`src/rtl/counter_pkg.sv`:
```
// counter_pkg: shared constants for the modulo counter family.
//   DIR_UP / DIR_DOWN     : encoding of the dir input
//   MODE_WRAP / MODE_ONESHOT : encoding of the oneshot input
//   DEF_WIDTH / DEF_PW    : default counter and prescaler widths
package counter_pkg;

    localparam logic DIR_UP       = 1'b1;
    localparam logic DIR_DOWN     = 1'b0;

    localparam logic MODE_WRAP    = 1'b0;
    localparam logic MODE_ONESHOT = 1'b1;

    localparam int DEF_WIDTH = 8;
    localparam int DEF_PW    = 4;

endpackage

```
`src/rtl/counter_prescaler.sv`:
```
// counter_prescaler: divides enabled cycles down to a single-cycle tick.
// Ports:
//   clk  in  : clock, rising edge
//   rst  in  : synchronous active-low reset, clears the divider
//   en   in  : advance the divider; 0 freezes it
//   clr  in  : synchronous clear of the divider (used on counter load)
//   div  in  : tick every div+1 enabled cycles
//   tick out : combinational from the pc flop, qualified by en
module counter_prescaler
    import counter_pkg::*;
#(
    parameter int PW = DEF_PW
) (
    input  logic          clk,
    input  logic          rst,
    input  logic          en,
    input  logic          clr,
    input  logic [PW-1:0] div,
    output logic          tick
);

    logic [PW-1:0] pc;

    assign tick = en && (pc == div);

    // If div is lowered below the current pc, pc runs on and wraps
    // naturally before matching again.
    always_ff @(posedge clk) begin
        if (!rst) begin
            pc <= '0;
        end else if (clr) begin
            pc <= '0;
        end else if (en) begin
            if (tick) pc <= '0;
            else      pc <= pc + PW'(1);
        end
    end

endmodule

```
`src/rtl/mod_counter.sv`:
```
// mod_counter: loadable up/down modulo counter with prescaler, terminal
// count pulse, one-shot mode and sticky overflow flag.
// Ports:
//   clk, rst   : clock (rising edge), synchronous active-low reset
//   en         : count enable (gates prescaler and counter)
//   load       : load load_val into cnt, clears prescaler, done and tc
//   load_val   : value to load
//   max_val    : terminal value, sampled every cycle
//   dir        : 1 up, 0 down
//   oneshot    : 1 stop at terminal, 0 wrap
//   presc_div  : tick every presc_div+1 enabled cycles
//   ovf_clr    : clear ovf (a coincident set wins)
//   cnt        : current count
//   tc         : registered one-cycle terminal-count pulse
//   done       : one-shot terminal reached (level, cleared by load/reset)
//   ovf        : sticky missed-service flag
// Priority: reset > load > tick > hold. All outputs are flops.
module mod_counter
    import counter_pkg::*;
#(
    parameter int WIDTH = DEF_WIDTH,
    parameter int PW    = DEF_PW
) (
    input  logic             clk,
    input  logic             rst,
    input  logic             en,
    input  logic             load,
    input  logic [WIDTH-1:0] load_val,
    input  logic [WIDTH-1:0] max_val,
    input  logic             dir,
    input  logic             oneshot,
    input  logic [PW-1:0]    presc_div,
    input  logic             ovf_clr,
    output logic [WIDTH-1:0] cnt,
    output logic             tc,
    output logic             done,
    output logic             ovf
);

    logic tick;

    counter_prescaler #(.PW(PW)) u_presc (
        .clk  (clk),
        .rst  (rst),
        .en   (en),
        .clr  (load),
        .div  (presc_div),
        .tick (tick)
    );

    logic             at_term;
    logic             frozen;
    logic             wrap_evt;
    logic [WIDTH-1:0] cnt_step;
    logic [WIDTH-1:0] cnt_wrap;

    // Terminal compare uses the current direction; a loaded value beyond
    // max_val simply never matches until it rolls over naturally.
    always_comb begin
        at_term  = (dir == DIR_UP) ? (cnt == max_val) : (cnt == '0);
        cnt_step = (dir == DIR_UP) ? (cnt + WIDTH'(1)) : (cnt - WIDTH'(1));
        cnt_wrap = (dir == DIR_UP) ? '0 : max_val;
        // A finished one-shot ignores ticks; dropping oneshot releases it.
        frozen   = done && (oneshot == MODE_ONESHOT);
        wrap_evt = tick && !load && !frozen && at_term && (oneshot == MODE_WRAP);
    end

    always_ff @(posedge clk) begin
        if (!rst) begin
            cnt  <= '0;
            tc   <= 1'b0;
            done <= 1'b0;
        end else if (load) begin
            cnt  <= load_val;
            tc   <= 1'b0;
            done <= 1'b0;
        end else if (tick && !frozen) begin
            if (at_term) begin
                tc <= 1'b1;
                if (oneshot == MODE_ONESHOT) begin
                    done <= 1'b1;
                end else begin
                    cnt <= cnt_wrap;
                end
            end else begin
                cnt <= cnt_step;
                tc  <= 1'b0;
            end
        end else begin
            tc <= 1'b0;
        end
    end

    // ovf flags a wrap event arriving while the previous tc is still
    // visible, i.e. software never got a cycle to service it.
    always_ff @(posedge clk) begin
        if (!rst) begin
            ovf <= 1'b0;
        end else if (wrap_evt && tc) begin
            ovf <= 1'b1;
        end else if (ovf_clr) begin
            ovf <= 1'b0;
        end
    end

endmodule

```
`config.mk`:
```
export PLATFORM = asap7
export DESIGN_NAME = mod_counter
export DESIGN_NICKNAME = d
export VERILOG_FILES = /design/src/rtl/counter_pkg.sv /design/src/rtl/counter_prescaler.sv /design/src/rtl/mod_counter.sv
export SDC_FILE = /design/constraint.sdc
export NUM_CORES = 1
export LEC_CHECK = 0
export ABC_AREA = 1
export BUFFER_PORTS_ARGS = -buffer_cell BUFx2_ASAP7_75t_R
export CORE_UTILIZATION = 24
export CORNER = BC
export DETAILED_ROUTE_END_ITERATION = 8
export HOLD_SLACK_MARGIN = 3.0
export PLACE_DENSITY = 0.43
export SLEW_MARGIN = 20
export SYNTH_ARGS = -nofsm -noshare
export SYNTH_HDL_FRONTEND = slang
export SYNTH_HIERARCHICAL = 1
export SYNTH_MINIMUM_KEEP_SIZE = 0
export SYNTH_SLANG_ARGS = --single-unit
```
`constraint.sdc`:
```
# times in ps, capacitances in fF
create_clock -name clk -period 575 [get_ports clk]
set_clock_uncertainty 10 [all_clocks]
set_input_delay 115 -clock clk [delete_from_list [all_inputs] [get_ports clk]]
set_output_delay 115 -clock clk [all_outputs]
set_load 1 [all_outputs]
```
==> flow_metrics.tcl, run 1 <==
set metrics [dict create \
    r2r_end "cnt[4]" \
    yosys_warnings 33 \
    yosysMostFrequentCell "NOR2x1" \
    cts_buffers 3 \
    async_flop_share 0 \
    maxSlewViolCount 0 \
    setup_viol 0 \
    whs_path_depth 2 \
    slew_headroom 0.691 \
    yosysTopAreaCellShare 0.190 \
    via_per_inst 5.33 \
    rsz0062_at_grt "no" \
    ys_seq_area_frac 0.190 \
    register_area_sq_um 4.37 \
    h-tree-depth 1 \
    dp_hpwl_um 422 \
    core_area_sq_um 95.0 \
    drt_iter0_markers 27 \
    cts-resized-gates 0 \
    syn_area_sq_um 23.1 \
    maxClockFrequency_mhz 2880 \
    cts_sinks 15 \
    grt_use_total 0.0455 \
    die_h_um 11.8 \
    die-area_sq_um 139 \
    postCtsHoldBufs 0 \
    via_count 1552 \
    status "finished, final reports clean" \
    synth_ff_type "DFFHQNx1" \
    final_hold_viol_count 0 \
    grt_max_degree 13 \
    die_x_um 11.8 \
    clock_latency_ps 32 \
    io_buffers 37 \
    area_delta_synth_final_pct 19.0 \
    drt_wl_total_um 495 \
    clk_pin_slew_ps 21 \
    synth_cells 184 \
    antenna_cells 0 \
    cp-start-kind "input port" \
    wl_m4_um 37 \
    critPathKind "in -> reg" \
    min_path_type "reg -> reg" \
    crit_start "dir" \
    fin_util 0.289 \
    clock_path_buffers 2 \
    syn-num-nets 212 \
    synth_area_leaders "DFFHQNx1, XOR2x2, NOR2x1" \
    drive_gt1_frac 0.402 \
    multiInputGateArea_sq_um 16.9 \
    cts_setup_buffers 0 \
    drt_drc_violations_left 0 \
    synthTopCellsByCount "NOR2x1, AOI21x1, INVx1, NAND2x1, XOR2x2" \
    endpoint "cnt[4]" \
    layout_worst_path_cycle_share 0.605 \
    ant_nets 0 \
    ys_ff_latch 15 \
    grt_pass1_wl_um 788 \
    synth_cell_type_count 27 \
    r2r_start "cnt[3]" \
    initial_core_util 0.243 \
    drt_first_pass_iters 2 \
    synth_area_per_cell_sq_um 0.125 \
    wire_per_inst_um 1.70 \
    cp-end-kind "register" \
    ff2ff_path_depth 9 \
    cts_tree "done" \
    nFillCells 489 \
    io_pins 38 \
    maxCapViolCount 0 \
    row_count 36 \
    crit_fanout 12 \
    r2r_setup_slack_ps 294 \
    critPathRequiredTime_ps 589 \
    ir_drop_uv 907 \
    grt_overflow 0 \
    worst_pin_slew_ps 98.8 \
    p_leak_uw 0.0166 \
    arrival_ps 362 \
    grt_pass1_vias 1583 \
    period_needed_ps 348 \
    tns_ps 0 \
    wl_m3_um 223 \
    m2_length_um 216 \
    routabilityCongestion 0.574 \
    final_nets 248 \
    synth_top_cell_by_area "DFFHQNx1" \
    power_density_nw_per_um2 5080 \
    clockRootBuffer "BUFx2" \
]
-- kinds of logic (layout without fill, tap and decap cells) --
family,after synthesis,count (layout),synth area share
AOI/OAI and AO/OA,44,44,0.212
xor gates and xnor gates,27,27,0.190
adders and majority gates,1,1,0.00886
buffers and inverters,28,63,0.0765
DFF,15,15,0.190
and+or+nand+nor,69,69,0.323
-- worst min path at each step --
stage,startpoint,endpoint
3_5_place_dp,ovf,ovf
6_report,ovf,ovf
2_1_floorplan,ovf,ovf
3_3_place_gp,ovf,ovf
5_1_grt,ovf,ovf
4_1_cts,ovf,ovf
-- cell usage in the layout (no fill, tap or decap), types with 2 or more instances in the layout --
master,Yosys,final
AND2x2,2,2
NAND3x1,6,6
BUFx2,3,41
NOR2x2,8,8
XOR2x1,4,4
AOI21x1,17,17
AO21x1,7,7
XNOR2x2,6,6
AND3x1,3,3
OAI21x1,16,16
INVx1,17,17
DFFHQNx1,15,15
INVx2,4,4
NAND2x1,17,17
XOR2x2,17,17
OA21x2,3,3
AND2x4,4,4
NOR2x1,26,26
-- metrics by stage --
stage | cells | power (uW) | hold slack [ps] | worst slack, ps | area (sq um)
final | 291 | 139 | 39.9 | 227 | 27.4
after global placement | 287 | 119 | 40.3 | 192 | 27.1
after global routing | 291 | 145 | 42.2 | 218 | 27.4
after detailed placement | 287 | 118 | 40.6 | 186 | 27.1
after CTS | 291 | 141 | 40.9 | 228 | 27.4
after floorplan | 184 | 107 | 37.3 | 269 | 23.1
-- cell type report --
class | instances | share of cell area
clock buffers | 4 | 0.0106
well taps | 72 | 0.0766
repair buffers | 37 | 0.0984
multi-input cells | 141 | 0.617
inverters | 22 | 0.0383
flip-flops and latches | 15 | 0.159
-- critical path, stage by stage --
cell	delay, ps
BUFx2	26
INVx2	23
NAND2x1	8
OR3x1	25
NOR2x2	21
AOI21x1	35
OAI21x1	26
NAND2x2	25
INVx2	23
NOR2x1	17
NOR2x2	8
-- registers in the layout (all words and copies together), names as in the netlist --
signal / cells
u_presc/pc: 4
cnt: 8
ovf: 1
done: 1
tc: 1
-- power by group --
part	internal [uW]	switching [uW]
Combinational	33.5	35.7
Clock	9.30	13.7
Sequential	41.9	5.28
-- metal layers --
metal / vias up / part of all wire / GRT usage
M7: - / 0 / 0
M6: 0 / 0 / 0
M5: 0 / 0.034 / 0.0136
M4: 21 / 0.075 / 0.0157
M3: 64 / 0.45 / 0.0837
M2: 826 / 0.44 / 0.110
M1: 641 / - / -
Power figures use the tool's default switching activity.
==> run 2: changes to the inputs <==
Clock period 575 ps to 330 ps, I/O delays scaled along.
==> flow_metrics.tcl, run 2 (synthesis gave the netlist of run 1 again) <==
set metrics [dict create \
    rsz0062_at_grt "no" \
    whs_ps 38.3 \
    routabilityCongestion 0.535 \
    critPathKind "reg -> reg" \
    cts_buffers 3 \
    crit_chain "AND2x4, NAND3x2, NOR2x2, AOI21x1, OAI21x1, NAND2x2, BUFx3, OAI21x1, NOR2x2" \
    min_path_type "in -> reg" \
    ant_nets 0 \
    tns_ps 0 \
    crit_fanout 9 \
    cp-end-kind "register" \
    clock_path_buffers 2 \
    area_delta_synth_final_pct 21.2 \
    maxClockFrequency_mhz 4230 \
    final_hold_viol_count 0 \
    io_pins 38 \
    worst_path_largest_cell_delay_ps 58 \
    grt_pass1_wl_um 778 \
    reg_top3 "cnt x8, u_presc/pc x4" \
    drt_iter0_markers 13 \
    die_x_um 11.8 \
    r2r_setup_slack_ps 93 \
    critPathSlowestCell "DFFHQNx1" \
    cts_sinks 15 \
    via_per_inst 5.24 \
    slew_headroom 0.828 \
    largest_reg_flops 8 \
    grt_use_total 0.0450 \
    cts_setup_buffers 0 \
    maxSlewViolCount 0 \
    setup_viol 0 \
    initial_core_util 0.243 \
    clk_pin_slew_ps 23 \
    antenna_cells 0 \
    critPathRequiredTime_ps 348 \
    io_buffers 37 \
    grt_overflow 0 \
    grt_max_degree 13 \
    final_common_cell "BUFx2" \
    cp-start-kind "register" \
    status "finished, final reports clean" \
    core_area_sq_um 95.0 \
    drive_gt1_frac 0.413 \
    maxCapViolCount 0 \
    via_count 1545 \
    die-area_sq_um 139 \
    cts-resized-gates 0 \
    final_cell_mix "BUFx2, NOR2x1" \
    p_leak_uw 0.0171 \
    worst_pin_slew_ps 55.0 \
    die_h_um 11.8 \
    postCtsHoldBufs 0 \
    cts_tree "done" \
    dp_hpwl_um 416 \
    clock_latency_ps 33 \
    grt_pass1_vias 1678 \
    top_register "cnt" \
    fin_util 0.294 \
    clockRootBuffer "BUFx2" \
    arrival_ps 255 \
    h-tree-depth 1 \
    power_density_nw_per_um2 9330 \
    ir_drop_uv 1900 \
    period_needed_ps 237 \
    drt_first_pass_iters 4 \
    drt_wl_total_um 482 \
    final_nets 252 \
    drt_drc_violations_left 0 \
    row_count 36 \
    layout_worst_path_cycle_share 0.717 \
    wire_per_inst_um 1.63 \
]
==> run 2: cell count changes in the layout (fill, tap and decap cells not counted), sizes merged <==
cell  previous run  this run
BUF             41        45
==> run 2: critical path: cells and delay by family (launching register included) <==
| kind | cells | cell delay (ps) |
|---|---|---|
| simple gates | 5 | 88 |
| buf+inv | 1 | 24 |
| flops | 1 | 58 |
| compound gates | 3 | 46 |
==> run 2: path summary, 6_finish.rpt <==
| check | start | endpoint | depth (start not counted) |
|---|---|---|---|
| hold / removal | ovf_clr | ovf | 3 |
| setup / recovery | cnt[3] | cnt[3] | 9 |
| setup reg to reg | cnt[3] | cnt[3] | 9 |
| hold reg to reg | ovf | ovf | 2 |
==> run 2: layout make-up <==
| class | count | area [sq um] |
|---|---|---|
| repair buffers | 41 | 3.05 |
| inverters | 22 | 1.05 |
| multi-input cells | 141 | 16.9 |
| clock buffers | 4 | 0.452 |
| well taps | 72 | 2.10 |
| flip-flops and latches | 15 | 4.37 |
| fillers | 475 | 67.1 |
==> run 2: per-layer routing <==
| layer | vias to the layer above | GRT usage | routed length, um |
|---|---|---|---|
| M3 | 51 | 0.0875 | 222 |
| M4 | 26 | 0.0142 | 27 |
| M2 | 820 | 0.101 | 207 |
| M1 | 648 | - | - |
| M7 | - | 0 | 0 |
| M6 | 0 | 0 | 0 |
| M5 | 0 | 0.0166 | 25 |
==> run 2: power breakdown <==
group / internal, uW / switching, uW
clock network: 32.7 / 25.0
registers: 73.0 / 8.83
logic: 59.4 / 61.6
==> run 2: stage by stage <==
stage,std cells,cell area [sq um],setup WS (ps),total power (uW)
final,295,27.9,93.4,261
after CTS,295,27.9,92.7,263
after global placement,291,27.5,63.1,208
after detailed placement,291,27.5,59.9,207
after global routing,295,27.9,81.2,270
after floorplan,184,23.1,72.6,186
==> run 3: changes to the inputs <==
Clock period 330 ps to 220 ps, I/O delays scaled along.
==> flow_metrics.tcl, run 3 (synthesis gave the netlist of run 1 again) <==
set metrics [dict create \
    status "finished, final reports clean" \
    p_int_uw 240 \
    clock_path_buffers 2 \
    die_h_um 11.8 \
    io_pins 38 \
    min_path_type "in -> reg" \
    fin_ws_ps 7.80 \
    tns_ps 0 \
    critPathRequiredTime_ps 235 \
    cts_tree "done" \
    maxClockFrequency_mhz 4710 \
    ff2ff_path_depth 9 \
    dp_hpwl_um 435 \
    fin_area_sq_um 29.7 \
    clk_pin_slew_ps 22 \
    area_delta_synth_final_pct 28.9 \
    reg_top3 "cnt x8, u_presc/pc x4" \
    maxSlewViolCount 0 \
    critPathKind "reg -> reg" \
    ir_drop_uv 2730 \
    drt_first_pass_iters 2 \
    maxCapViolCount 0 \
    grt_pass1_vias 1716 \
    grt_use_total 0.0460 \
    cp-end-kind "register" \
    initial_core_util 0.243 \
    cts_sinks 15 \
    whs_path_depth 3 \
    via_per_inst 5.19 \
    top_register "cnt" \
    cp-start-kind "register" \
    pwr-share-clk 0.155 \
    drt_wl_total_um 498 \
    final_cell_mix "BUFx2, NOR2x1, BUFx3" \
    whs_ps 17.1 \
    cts-resized-gates 0 \
    drt_iter0_markers 18 \
    slew_headroom 0.813 \
    final_hold_viol_count 0 \
    wire_per_inst_um 1.59 \
    row_count 36 \
    ant_nets 0 \
    arrival_ps 227 \
    core_area_sq_um 95.0 \
    setup_viol 0 \
    postCtsHoldBufs 0 \
    via_count 1629 \
    io_buffers 37 \
    grt_max_degree 13 \
    clockRootBuffer "BUFx2" \
    antenna_cells 0 \
    final_common_cell "BUFx2" \
    h-tree-depth 1 \
    layout_worst_path_cycle_share 0.965 \
    cts_buffers 3 \
    p_leak_uw 0.0188 \
    drive_gt1_frac 0.471 \
    clock_latency_ps 32 \
    p_comb_frac 0.537 \
    final_nets 271 \
    fin_util 0.313 \
    die_x_um 11.8 \
    routabilityCongestion 0.540 \
    cts_setup_buffers 0 \
    crit_fanout 5 \
    grt_overflow 0 \
    period_needed_ps 212 \
    die-area_sq_um 139 \
    p_sw_frac 0.378 \
    rsz0062_at_grt "no" \
    grt_pass1_wl_um 798 \
    placed_cell_area_sq_um 29.4 \
    worst_pin_slew_ps 59.8 \
    drt_drc_violations_left 0 \
    p_seq_frac 0.307 \
    p_sw_uw 146 \
    power_density_nw_per_um2 13000 \
    place_ws_ps -1.56 \
    largest_reg_flops 8 \
]
[run 3: changes by cell type in the layout (fill, tap and decap cells not counted), sizes merged]
cell,delta
BUF,+19
[run 3: worst max-delay path: stages, from the launching register on]
cell and delay (ps):
DFFHQNx2 52, BUFx3 20, FAx1 20, NAND3x1 25, OAI21x1 12, XOR2x2 27
NAND2x1 7, AOI21x1 10, NOR2x1 12, NOR2x2 8
[run 3: per-stage QoR]
step	power [uW]	std cells
3_3_place_gp	333	310
4_1_cts	390	314
3_5_place_dp	332	310
5_1_grt	402	314
6_report	386	314
2_1_floorplan	280	184
[run 3: path summary, 6_finish.rpt]
check | start | end | slack (ps)
max reg2reg | cnt[0] | cnt[4] | 8
min | ovf_clr | ovf | 17
max | cnt[0] | cnt[4] | 8
min reg2reg | ovf | ovf | 39
[run 3: power groups by stage]
stage | clock network (uW) | logic [uW] | registers [uW]
2_1_floorplan | 0 | 155 | 125
3_3_place_gp | 0 | 210 | 123
3_5_place_dp | 0 | 209 | 123
4_1_cts | 61.7 | 210 | 119
5_1_grt | 65.1 | 218 | 119
6_report | 59.9 | 207 | 119
[run 3: cell type report]
type / instances / area [sq um]
clock buffer: 4 / 0.292
fill: 479 / 65.3
inverter: 22 / 1.05
multi-input combinational: 141 / 16.9
sequential: 15 / 4.42
tap: 72 / 2.10
timing repair buffer: 60 / 4.94
[run 3: metal layers]
layer | vias up | part of all wire | wire length (um) | track usage
M1 | 686 | - | - | -
M6 | 0 | 0 | 0 | 0
M2 | 860 | 0.44 | 219 | 0.107
M4 | 23 | 0.056 | 28 | 0.0125
M3 | 60 | 0.46 | 227 | 0.0891
M7 | - | 0 | 0 | 0
M5 | 0 | 0.046 | 23 | 0.0166
